[config.mk]
export PLATFORM = ihp-sg13g2
export DESIGN_NAME = rr_mux_flat
export DESIGN_NICKNAME = d
export VERILOG_FILES = /design/src/rtl/rr_mux_pkg.sv /design/src/rtl/rr_mux_if.sv /design/src/rtl/rr_mux_arbiter.sv /design/src/rtl/rr_mux.sv /design/src/flat_wrapper.sv
export SDC_FILE = /design/constraint.sdc
export NUM_CORES = 1
export LEC_CHECK = 0
export ABC_AREA = 1
export BUFFER_PORTS_ARGS = -buffer_cell sg13g2_buf_2
export CELL_PAD_IN_SITES_DETAIL_PLACEMENT = 1
export CELL_PAD_IN_SITES_GLOBAL_PLACEMENT = 2
export CORE_ASPECT_RATIO = 0.9
export CORE_MARGIN = 20
export CORE_UTILIZATION = 29
export CTS_CLUSTER_DIAMETER = 100
export CTS_CLUSTER_SIZE = 8
export DETAILED_ROUTE_END_ITERATION = 10
export PLACE_DENSITY = 0.82
export SLEW_MARGIN = 15
export SYNTH_ARGS = -nofsm -noshare
export SYNTH_HDL_FRONTEND = slang
export SYNTH_SLANG_ARGS = --single-unit
[constraint.sdc]
create_clock -name clk -period 1.15 [get_ports clk]
set_clock_uncertainty 0.1 [all_clocks]
set_input_delay 0.115 -clock clk [delete_from_list [all_inputs] [get_ports clk]]
set_output_delay 0.115 -clock clk [all_outputs]
set_load 0.02 [all_outputs]
[src/rtl/rr_mux_pkg.sv]
// Shared definitions for the rr_mux arbitrated multiplexer family.
package rr_mux_pkg;

    typedef enum logic {
        FIXED       = 1'b0,
        ROUND_ROBIN = 1'b1
    } rr_mode_e;

    // Ceiling log2 used to size channel indices.
    function automatic int clog2(input int n);
        int r;
        r = 0;
        while ((32'sd1 << r) < n) begin
            r = r + 1;
        end
        return r;
    endfunction

endpackage

[src/rtl/rr_mux_if.sv]
// Producer-side and consumer-side handshake bundle of rr_mux.
interface rr_mux_if
    import rr_mux_pkg::*;
#(
    parameter int N     = 2,
    parameter int W     = 32,
    parameter int SEL_W = clog2(N)
) ();

    logic [N-1:0]     in_valid;
    logic [N*W-1:0]   in_data;
    logic [N-1:0]     in_ready;
    logic             out_valid;
    logic [W-1:0]     out_data;
    logic [SEL_W-1:0] out_sel;
    logic             out_ready;

    modport master (
        output in_valid, in_data, out_ready,
        input  in_ready, out_valid, out_data, out_sel
    );

    modport slave (
        input  in_valid, in_data, out_ready,
        output in_ready, out_valid, out_data, out_sel
    );

endinterface

[src/rtl/rr_mux_arbiter.sv]
// Combinational rotating-priority arbiter: first requester at or after ptr wins.
module rr_arbiter
    import rr_mux_pkg::*;
#(
    parameter int N     = 2,
    parameter int SEL_W = clog2(N)
) (
    input  logic [N-1:0]     req,
    input  logic [SEL_W-1:0] ptr,
    output logic [N-1:0]     gnt_onehot,
    output logic [SEL_W-1:0] gnt_idx,
    output logic             any
);

    logic [SEL_W:0]   sum_s;
    logic [SEL_W-1:0] cand_s;

    // Scan ptr..N-1,0..ptr-1; the sum is reduced modulo N so a non power-of-two N never indexes past N-1.
    always_comb begin
        gnt_idx = '0;
        any     = 1'b0;
        sum_s   = '0;
        cand_s  = '0;
        for (int i = 0; i < N; i++) begin
            sum_s   = {1'b0, ptr} + (SEL_W+1)'(i);
            cand_s  = (sum_s >= (SEL_W+1)'(N)) ? SEL_W'(sum_s - (SEL_W+1)'(N)) : sum_s[SEL_W-1:0];
            gnt_idx = (req[cand_s] & ~any) ? cand_s : gnt_idx;
            any     = any | req[cand_s];
        end
    end

    // One-hot form of the winning index, all-zero when nobody requests.
    always_comb begin
        gnt_onehot          = '0;
        gnt_onehot[gnt_idx] = any;
    end

endmodule

[src/rtl/rr_mux.sv]
// N-channel registered multiplexer with valid/ready handshakes and round-robin or fixed-priority arbitration.
module rr_mux
    import rr_mux_pkg::*;
#(
    parameter int N     = 2,
    parameter int W     = 32,
    parameter int RR    = 1,
    parameter int SEL_W = clog2(N)
) (
    input logic    clk,
    input logic    rst_n,
    rr_mux_if.slave bus
);

    logic             load_s;
    logic             any_s;
    logic             accept_s;
    logic [N-1:0]     gntOneHot_s;
    logic [SEL_W-1:0] gntIdx_s;
    logic [SEL_W-1:0] arbPtr_s;
    logic             outValid_r;
    logic [W-1:0]     outData_r;
    logic [SEL_W-1:0] outSel_r;

    assign load_s   = ~outValid_r | bus.out_ready;
    assign accept_s = load_s & any_s;

    rr_arbiter #(
        .N     (N),
        .SEL_W (SEL_W)
    ) u_arb (
        .req        (bus.in_valid),
        .ptr        (arbPtr_s),
        .gnt_onehot (gntOneHot_s),
        .gnt_idx    (gntIdx_s),
        .any        (any_s)
    );

    // Grant is withheld while reset is asserted so nothing looks accepted during reset.
    assign bus.in_ready = gntOneHot_s & {N{accept_s & rst_n}};

    if (RR == int'(ROUND_ROBIN)) begin : gPtr
        logic [SEL_W-1:0] ptr_r;
        logic [SEL_W-1:0] ptrNext_s;

        assign ptrNext_s = (gntIdx_s == SEL_W'(N-1)) ? SEL_W'(0) : gntIdx_s + SEL_W'(1);
        assign arbPtr_s  = ptr_r;

        // Rotate priority past the last winner, only on an accepted beat.
        always_ff @(posedge clk or negedge rst_n) begin
            if (!rst_n) begin
                ptr_r <= SEL_W'(0);
            end else if (accept_s) begin
                ptr_r <= ptrNext_s;
            end else begin
                ptr_r <= ptr_r;
            end
        end
    end else begin : gNoPtr
        assign arbPtr_s = SEL_W'(0);
    end

    // Single-entry output register: load on accept, empty on drain-only, hold when stalled.
    always_ff @(posedge clk or negedge rst_n) begin
        if (!rst_n) begin
            outValid_r <= 1'b0;
            outData_r  <= W'(0);
            outSel_r   <= SEL_W'(0);
        end else if (accept_s) begin
            outValid_r <= 1'b1;
            outData_r  <= bus.in_data[gntIdx_s*W +: W];
            outSel_r   <= gntIdx_s;
        end else if (bus.out_ready) begin
            outValid_r <= 1'b0;
        end else begin
            outValid_r <= outValid_r;
        end
    end

    assign bus.out_valid = outValid_r;
    assign bus.out_data  = outData_r;
    assign bus.out_sel   = outSel_r;

endmodule

[src/flat_wrapper.sv]
// flat-port wrapper written by rule: the top's interface ports become plain ports
module rr_mux_flat import rr_mux_pkg::*;
#(
    parameter int N     = 2,
    parameter int W     = 32,
    parameter int RR    = 1,
    parameter int SEL_W = clog2(N)
)
  (clk, rst_n, bus_in_valid, bus_in_data, bus_out_ready, bus_in_ready, bus_out_valid, bus_out_data, bus_out_sel);
  rr_mux_if #(.N(N), .W(W), .SEL_W(SEL_W)) bus_i ();
  input logic clk;
  input logic rst_n;
  input wire logic [$bits(bus_i.in_valid)-1:0] bus_in_valid;
  input wire logic [$bits(bus_i.in_data)-1:0] bus_in_data;
  input wire logic [$bits(bus_i.out_ready)-1:0] bus_out_ready;
  output wire logic [$bits(bus_i.in_ready)-1:0] bus_in_ready;
  output wire logic [$bits(bus_i.out_valid)-1:0] bus_out_valid;
  output wire logic [$bits(bus_i.out_data)-1:0] bus_out_data;
  output wire logic [$bits(bus_i.out_sel)-1:0] bus_out_sel;
  assign bus_i.in_valid = bus_in_valid;
  assign bus_i.in_data = bus_in_data;
  assign bus_i.out_ready = bus_out_ready;
  assign bus_in_ready = bus_i.in_ready;
  assign bus_out_valid = bus_i.out_valid;
  assign bus_out_data = bus_i.out_data;
  assign bus_out_sel = bus_i.out_sel;
  rr_mux #(.N(N), .W(W), .RR(RR), .SEL_W(SEL_W)) u_core (.clk(clk), .rst_n(rst_n), .bus(bus_i));
endmodule
==> results of run 1 <==
[synth_stat cells]
| cell | count |
|---|---|
| a21oi_2 | 1 |
| buf_16 | 3 |
| buf_2 | 6 |
| buf_8 | 7 |
| dfrbpq_1 | 35 |
| inv_1 | 2 |
| inv_16 | 1 |
| inv_2 | 2 |
| inv_4 | 2 |
| nand2_1 | 4 |
| nand2_2 | 33 |
| nand3_1 | 96 |
| nor2_1 | 1 |
| nor2_2 | 4 |
| o21ai_1 | 2 |
[what timing repair did]
item / in CTS / in global routing
hold endpoints to repair: 33 / 0
hold buffers: 65 / 0
setup buffers: 1 / 4
setup endpoints to repair: 2 / 7
pin swaps: 1 / 2
resized for setup: 2 / 6
[path summary, 6_finish.rpt]
kind,start,slack [ns],end
min,rst_n,0.03,u_core.bus.out_valid
max reg2reg,u_core.bus.out_valid,0.08,u_core.bus.out_data[17]
min in group clk,bus_in_valid[1],0.13,u_core.bus.out_sel
max in group asynchronous,rst_n,0.59,u_core.bus.out_data[3]
max,u_core.bus.out_valid,0.05,bus_in_ready[0]
min reg2reg,u_core.arbPtr_s,0.21,u_core.arbPtr_s
[cells in the final DEF, fill, tap and decap left out, drive strengths merged]
master,instances
o21ai,2
nor2,5
dlygate4sd3,65
nand3,96
buf,153
dfrbpq,35
inv,12
a21oi,1
nand2,37
[power by group through the flow]
stage	Combinational, mW	Sequential [mW]	Clock (mW)
after floorplan	0.302	2.07	0
after global placement	0.700	1.97	0
after detailed placement	0.709	1.97	0
after CTS	0.852	1.96	0.631
after global routing	0.933	1.97	0.676
final	0.859	1.96	0.608
[stage by stage]
| step | setup slack [ns] | hold slack (ns) |
|---|---|---|
| after global routing | -0.0256 | 0.0263 |
| after detailed placement | 0.0884 | 0.199 |
| after global placement | 0.119 | 0.189 |
| final | 0.0471 | 0.0317 |
| after CTS | 0.0163 | 0.0222 |
| after floorplan | 0.198 | 0.112 |
[sequential cells by signal (all words and copies together) (netlist names)]
name,cells
u_core.arbPtr_s,1
u_core.bus.out_data,32
u_core.bus.out_sel,1
u_core.bus.out_valid,1
[kinds of logic after synthesis]
group           share of synthesized area [%]
simple gates                             37.5
flops                                    49.1
buf+inv                                  12.5
compound gates                          0.935
[area by class of cell]
class                      instances  area [µm²]
clock buffer                       9         131
clock inverter                     5        27.2
fill                             783        5600
inverter                           7        81.6
multi-input combinational        141        1350
sequential                        35        1720
timing repair buffer             209        2410
[metal layers]
layer   up-vias  wire length, µm  share of wire (%)
Metal4        0               58               0.49
Metal1     1123                -                  -
Metal2     1014             7020                 59
Metal5        -                0                  0
Metal3       11             4880                 41
[worst max-delay path: cells and delay by family (launching register included)]
family	cells	cell delay (ns)
simple gates	4	0.24
buf+inv	3	0.22
flops	1	0.20
==> results.py, run 1 <==
metrics = {
    "global_routing": {
        "antenna_found_initial": 0,
        "grt_busiest_layer": "Metal2",
        "grt_max_degree": 9,
        "gr-usage-all-layers_pct": 7.28,
        "overflow": 0,
        "grt_pass1_wl_um": 18000,
        "use_metal2_pct": 19.3,
        "metal4_usage_pct": 0,
        "grt_pass1_vias": 2445,
        "gr-usage-metal3_pct": 10.7,
    },
    "synth": {
        "syn_area_um2": 3490,
        "synth_warnings": 1,
        "synth_cell_types": 15,
        "synth.largest_area_cell": "dfrbpq_1",
        "synth_fp_nets": 268,
        "ys_top_cells_by_area": "dfrbpq_1, nand3_1, nand2_2, buf_8, buf_16",
        "yosys_register_bits": 35,
        "yosysTopAreaCellShare_pct": 49.1,
        "syn_inst": 199,
        "syn_avg_cell_area_um2": 17.6,
        "seq_area_frac_synth_pct": 49.1,
    },
    "floorplan": {
        "die_width_um": 156,
        "dieArea_um2": 22400,
        "num_rows": 26,
        "num_tap_cells": 0,
        "initial_core_util_pct": 30.9,
        "coreArea_um2": 11300,
        "die_h_um": 144,
        "ioPinCount": 105,
    },
    "setup_path": {
        "setup.worst_path.class": "reg2out",
        "worstPathArrival_ns": 0.89,
        "crit_path_frequent_cell": "nor2_2",
        "critPathCaptureType": "primary output",
        "slowest_delay_ns": 0.20,
        "crit_slowest_cell": "dfrbpq_2",
        "rr_worst_depth": 8,
        "startpoint_type": "flip-flop",
        "crit_chain": "inv_4 -> nor2_2 -> nor2_2 -> buf_8 -> nand2_2 -> nor2_2 -> buf_2",
        "cp_data_required_time_ns": 0.94,
        "crit_fanout": 3,
    },
    "clock_tree": {
        "cts_tree": "done",
        "cts_max_path_buffers": 2,
        "cts.htree.levels": 3,
        "insertion_delay_ns": 0.23,
        "cts_sinks": 35,
        "path_clk_slew_ns": 0.04,
        "numCtsBuffers": 9,
        "root_buffer": "buf_4",
    },
    "timing": {
        "maxSlewViolCount": 0,
        "finalHoldViolCount": 0,
        "relSlewSlack_pct": 92.2,
        "timing.fmax_ghz": 0.907,
        "finalSetupTns_ns": 0,
        "period_share_pct": 95.9,
        "rsz0062_at_grt": "true",
        "drv_fanout": 0,
        "worst_slew_pin_slew_ns": 0.195,
        "setup_viol_count_final": 0,
        "min_period_ns": 1.10,
    },
    "place": {
        "dpl.hpwl_um": 8280,
        "place_area_um2": 4420,
        "port_buffers": 104,
        "gp_congestion": 0.534,
        "dp.cells": 322,
    },
    "layout": {
        "fin_nets": 472,
        "drive_gt1_share_pct": 43.1,
        "post-route-util_pct": 50.5,
        "area_delta_synth_final_pct": 63.6,
        "fin_area_um2": 5720,
        "diodes": 0,
        "instances_no_fill": 406,
    },
    "detailed_routing": {
        "wl_per_cell_um": 29.4,
        "wirelength_um": 12000,
        "drc": 0,
        "drt_iter0_markers": 92,
        "firstDrtPassIters": 5,
        "post_drt_via_cell_ratio": 5.29,
        "vias": 2148,
        "antenna_left": 0,
    },
    "run_status": {
        "status": "completed",
    },
    "pwr": {
        "cellLeakagePower_nw": 363,
        "switchingPower_mw": 0.818,
        "p_per_area_nw_per_um2": 599,
        "power_mw": 3.43,
        "ir_drop_v": 0.00771,
        "p_seq_share_pct": 57.2,
        "p_int_mw": 2.61,
        "p_clk_share_pct": 17.7,
        "switching_share_pct": 23.9,
        "p_comb_share_pct": 25.1,
    },
    "hold_path": {
        "worstHoldPathType": "in2async",
    },
    "run": {
        "cap_violations": 0,
    },
}
Note: power is estimated with default switching activity, not from simulation.
==> run 2: changes to the inputs <==
RECOVER_POWER = 100   (was default)
==> results.py, run 2 (synthesis gave the netlist of run 1 again) <==
metrics = {
    "setup_path": {
        "critPathCaptureType": "primary output",
        "worstPathArrival_ns": 0.89,
        "cp_data_required_time_ns": 0.94,
        "startpoint_type": "flip-flop",
        "crit_fanout": 3,
        "setup.worst_path.class": "reg2out",
        "regToRegSetupSlack_ns": 0.08,
    },
    "clock_tree": {
        "cts_tree": "done",
        "insertion_delay_ns": 0.23,
        "cts_sinks": 35,
        "path_clk_slew_ns": 0.04,
        "numCtsBuffers": 9,
        "root_buffer": "buf_4",
        "cts.htree.levels": 3,
        "cts_max_path_buffers": 2,
    },
    "pwr": {
        "switchingPower_mw": 0.818,
        "p_per_area_nw_per_um2": 602,
        "cellLeakagePower_nw": 364,
        "switching_share_pct": 24.0,
        "p_seq_share_pct": 57.4,
        "p_clk_share_pct": 17.9,
        "p_int_mw": 2.59,
        "p_comb_share_pct": 24.7,
        "ir_drop_v": 0.00628,
    },
    "timing": {
        "rsz0062_at_grt": "true",
        "worst_slew_pin_slew_ns": 0.241,
        "timing.fmax_ghz": 0.905,
        "drv_fanout": 0,
        "relSlewSlack_pct": 90.4,
        "setup_viol_count_final": 0,
        "finalHoldViolCount": 0,
        "min_period_ns": 1.10,
        "maxSlewViolCount": 0,
        "final.setup.worst_slack_ns": 0.0456,
        "period_share_pct": 96.0,
        "finalSetupTns_ns": 0,
    },
    "detailed_routing": {
        "drt_iter0_markers": 86,
        "wl_per_cell_um": 29.5,
        "antenna_left": 0,
        "post_drt_via_cell_ratio": 5.33,
        "firstDrtPassIters": 5,
        "drc": 0,
        "wirelength_um": 12000,
        "vias": 2165,
    },
    "global_routing": {
        "grt_max_degree": 9,
        "overflow": 0,
        "gr-usage-all-layers_pct": 7.28,
        "grt_pass1_wl_um": 18000,
        "antenna_found_initial": 0,
        "grt_pass1_vias": 2445,
    },
    "layout": {
        "layout_commonest_cell": "buf_2",
        "regArea_um2": 1720,
        "fin_nets": 472,
        "largest_reg_flops": 32,
        "multi_input_area_um2": 1350,
        "fin_area_um2": 5670,
        "fillCellCount": 786,
        "layout_common_cells": "buf_2, nand3_1, dlygate4sd3_1, buf_1",
        "drive_gt1_share_pct": 40.4,
        "post-route-util_pct": 50.1,
        "diodes": 0,
        "area_delta_synth_final_pct": 62.2,
    },
    "floorplan": {
        "die_width_um": 156,
        "coreArea_um2": 11300,
        "ioPinCount": 105,
        "dieArea_um2": 22400,
        "die_h_um": 144,
        "initial_core_util_pct": 30.9,
        "num_tap_cells": 0,
        "num_rows": 26,
    },
    "place": {
        "gp_congestion": 0.534,
        "port_buffers": 104,
        "place_area_um2": 4420,
        "dpl.hpwl_um": 8280,
        "post-place-ws_ns": 0.0884,
    },
    "run": {
        "cap_violations": 0,
    },
    "run_status": {
        "status": "completed",
    },
    "hold_path": {
        "worstHoldPathType": "in2async",
    },
}
-- run 2: changes by cell type in the layout (fill, tap and decap cells not counted) --
cell / delta
buf_2: -9
buf_8: -2
buf_1: +11
-- run 2: path summary, 6_finish.rpt --
path                                           start                       to  cells past startpoint
worst max-delay path            u_core.bus.out_valid          bus_in_ready[0]                      7
worst min-delay path                           rst_n  u_core.bus.out_data[18]                      1
worst max register to register       u_core.arbPtr_s  u_core.bus.out_data[27]                      7
worst min register to register       u_core.arbPtr_s          u_core.arbPtr_s                      2
max in group asynchronous                      rst_n   u_core.bus.out_data[3]                      3
min in group clk                     bus_in_valid[1]       u_core.bus.out_sel                      6
-- run 2: per-layer routing --
| metal | part of all wire, % | global-route usage, % | vias to the layer above | routed length, µm |
|---|---|---|---|---|
| Metal1 | - | - | 1123 | - |
| Metal2 | 59 | 19.3 | 1029 | 7000 |
| Metal3 | 41 | 10.7 | 13 | 4890 |
| Metal4 | 0.59 | 0 | 0 | 70 |
| Metal5 | 0 | 0 | - | 0 |
-- run 2: layout make-up --
type / count / area share, %
Timing Repair Buffer: 209 / 41.7
Clock buffer: 9 / 2.30
Inverter: 7 / 1.44
Clock inverter: 5 / 0.480
Multi-Input combinational cell: 141 / 23.8
Sequential cell: 35 / 30.3
-- run 2: repair_timing --
item,CTS,global route
hold endpoints to repair,33,0
setup buffers,1,4
hold buffers,65,0
pin swaps,1,2
endpoints found under the setup margin,2,7
resized for setup,2,6
-- run 2: power by group through the flow --
stage | registers [mW] | clock network [mW] | logic, mW
after floorplan | 2.07 | 0 | 0.302
after global placement | 1.97 | 0 | 0.700
after detailed placement | 1.97 | 0 | 0.709
after CTS | 1.96 | 0.631 | 0.852
after global routing | 1.97 | 0.676 | 0.919
final | 1.96 | 0.610 | 0.843
-- run 2: critical path: stages, from the launching register on --
cell,delay (ns)
dfrbpq_2,0.20
inv_4,0.02
nor2_2,0.04
nor2_2,0.10
buf_8,0.10
nand2_2,0.05
nor2_2,0.05
buf_2,0.10
-- run 2: through the flow --
step / instances / hold WS, ns / power [mW]
after floorplan: 199 / 0.112 / 2.37
after global placement: 322 / 0.189 / 2.67
after detailed placement: 322 / 0.199 / 2.68
after CTS: 402 / 0.0222 / 3.44
after global routing: 406 / 0.0251 / 3.57
final: 406 / 0.0276 / 3.41
==> run 3: changes to the inputs <==
PLACE_DENSITY = default   (was 0.82)
PLACE_DENSITY_LB_ADDON = 0.1   (was default)
==> results.py, run 3 (synthesis gave the netlist of run 1 again) <==
metrics = {
    "floorplan": {
        "num_rows": 26,
        "ioPinCount": 105,
        "die_h_um": 144,
        "dieArea_um2": 22400,
        "initial_core_util_pct": 30.9,
        "num_tap_cells": 0,
        "coreArea_um2": 11300,
        "die_width_um": 156,
    },
    "timing": {
        "finalSetupTns_ns": 0,
        "timing.fmax_ghz": 0.881,
        "finalHoldViolCount": 1,
        "worst_slew_pin_slew_ns": 0.184,
        "rsz0062_at_grt": "true",
        "drv_fanout": 0,
        "maxSlewViolCount": 0,
        "relSlewSlack_pct": 92.6,
        "whs_ns": -0.00334,
        "period_share_pct": 98.7,
        "min_period_ns": 1.13,
        "setup_viol_count_final": 0,
    },
    "run_status": {
        "status": "complete, but fails checks",
        "violations": "hold timing",
    },
    "clock_tree": {
        "cts_tree": "done",
        "numCtsBuffers": 9,
        "cts.htree.levels": 3,
        "insertion_delay_ns": 0.22,
        "path_clk_slew_ns": 0.04,
        "root_buffer": "buf_4",
        "cts_sinks": 35,
        "cts_max_path_buffers": 2,
    },
    "setup_path": {
        "cp_data_required_time_ns": 0.94,
        "worstPathArrival_ns": 0.92,
        "critPathCaptureType": "primary output",
        "regToRegSetupSlack_ns": 0.06,
        "rr_worst_depth": 9,
        "startpoint_type": "flip-flop",
        "crit_chain": "inv_4 -> nor2_2 -> nor2_2 -> buf_8 -> buf_8 -> nand2_2 -> nor2_2 -> buf_8",
        "crit_slowest_cell": "dfrbpq_2",
        "r2r_end": "u_core.bus.out_data[17]",
        "slowest_delay_ns": 0.20,
        "crit_fanout": 3,
        "r2r_start": "u_core.bus.out_valid",
        "setup.worst_path.class": "reg2out",
    },
    "pwr": {
        "power_mw": 3.41,
        "cellLeakagePower_nw": 367,
        "ir_drop_v": 0.00803,
        "p_per_area_nw_per_um2": 601,
    },
    "layout": {
        "diodes": 0,
        "post-route-util_pct": 50.1,
        "area_delta_synth_final_pct": 62.3,
        "layout_common_cells": "buf_2, nand3_1, dlygate4sd3_1, dfrbpq_1, nand2_2",
        "fin_area_um2": 5670,
        "largest_reg_flops": 32,
        "layout_commonest_cell": "buf_2",
        "drive_gt1_share_pct": 43.5,
        "fin_nets": 471,
        "fillCellCount": 779,
    },
    "place": {
        "port_buffers": 104,
        "gp_congestion": 0.528,
        "dpl.hpwl_um": 8430,
        "place_area_um2": 4420,
    },
    "hold_path": {
        "hold_path.startpoint": "bus_in_data[23]",
        "min_to": "u_core.bus.out_data[23]",
        "worstHoldPathType": "in2reg",
        "min_path_cells": 3,
    },
    "detailed_routing": {
        "antenna_left": 0,
        "wl_per_cell_um": 27.7,
        "firstDrtPassIters": 4,
        "vias": 2066,
        "drc": 0,
        "post_drt_via_cell_ratio": 5.10,
        "wirelength_um": 11200,
        "drt_iter0_markers": 57,
    },
    "global_routing": {
        "overflow": 0,
        "grt_max_degree": 9,
        "gr-usage-all-layers_pct": 6.77,
        "antenna_found_initial": 0,
        "grt_pass1_wl_um": 16700,
        "grt_pass1_vias": 2373,
    },
    "run": {
        "cap_violations": 0,
    },
}
[run 3: changes by cell type in the layout (fill, tap and decap cells not counted), sizes merged]
cell and change:
dlygate4sd3 -5, buf +4
[run 3: worst max-delay path: cells and delay by family, from the launching register on]
kind	cells	cell delay (ns)
buffers and inverters	4	0.28
flip-flops	1	0.20
AND/OR/NAND/NOR	4	0.22
[run 3: worst max-delay path by stage]
| stage | start | endpoint | slack [ns] |
|---|---|---|---|
| global route | u_core.bus.out_valid | bus_in_ready[1] | -0.06 |
| floorplan | u_core.bus.out_valid | bus_in_ready[0] | 0.20 |
| detailed placement | u_core.bus.out_valid | u_core.bus.out_data[17] | 0.09 |
| global placement | bus_in_valid[1] | u_core.bus.out_data[17] | 0.10 |
| finish | u_core.bus.out_valid | bus_in_ready[0] | 0.02 |
| CTS | u_core.bus.out_valid | bus_in_ready[0] | -0.02 |
[run 3: where the power goes]
| group | switching (mW) | internal (mW) |
|---|---|---|
| Clock | 0.300 | 0.300 |
| Combinational | 0.418 | 0.432 |
| Sequential | 0.0859 | 1.87 |
[run 3: per-stage QoR]
stage,setup WS [ns],instances
floorplan,0.198,199
detailed placement,0.0935,326
global placement,0.102,326
finish,0.0151,405
global route,-0.0638,405
CTS,-0.0161,403
[run 3: timing repair]
action / 4_1_cts / 5_1_grt
endpoints found under the setup margin: 2 / 28
hold buffers: 58 / 2
hold endpoints to repair: 30 / 3
pin swaps: 3 / 2
resized for setup: 9 / 6
setup buffers: 5 / 0
[run 3: final cells by class]
cell class                      count  area (µm²)  share of cell area, %
Clock buffer                        9         131                   2.30
Multi-Input combinational cell    141        1350                   23.7
Sequential cell                    35        1720                   30.3
Inverter                            7        81.6                   1.44
Timing Repair Buffer              208        2370                   41.8
Clock inverter                      5        27.2                  0.480
[run 3: metal layers]
layer,global-route usage [%],wire (µm),vias up
Metal1,-,-,1124
Metal2,17.1,6420,935
Metal3,10.7,4770,7
Metal4,0,11,0
Metal5,0,0,-
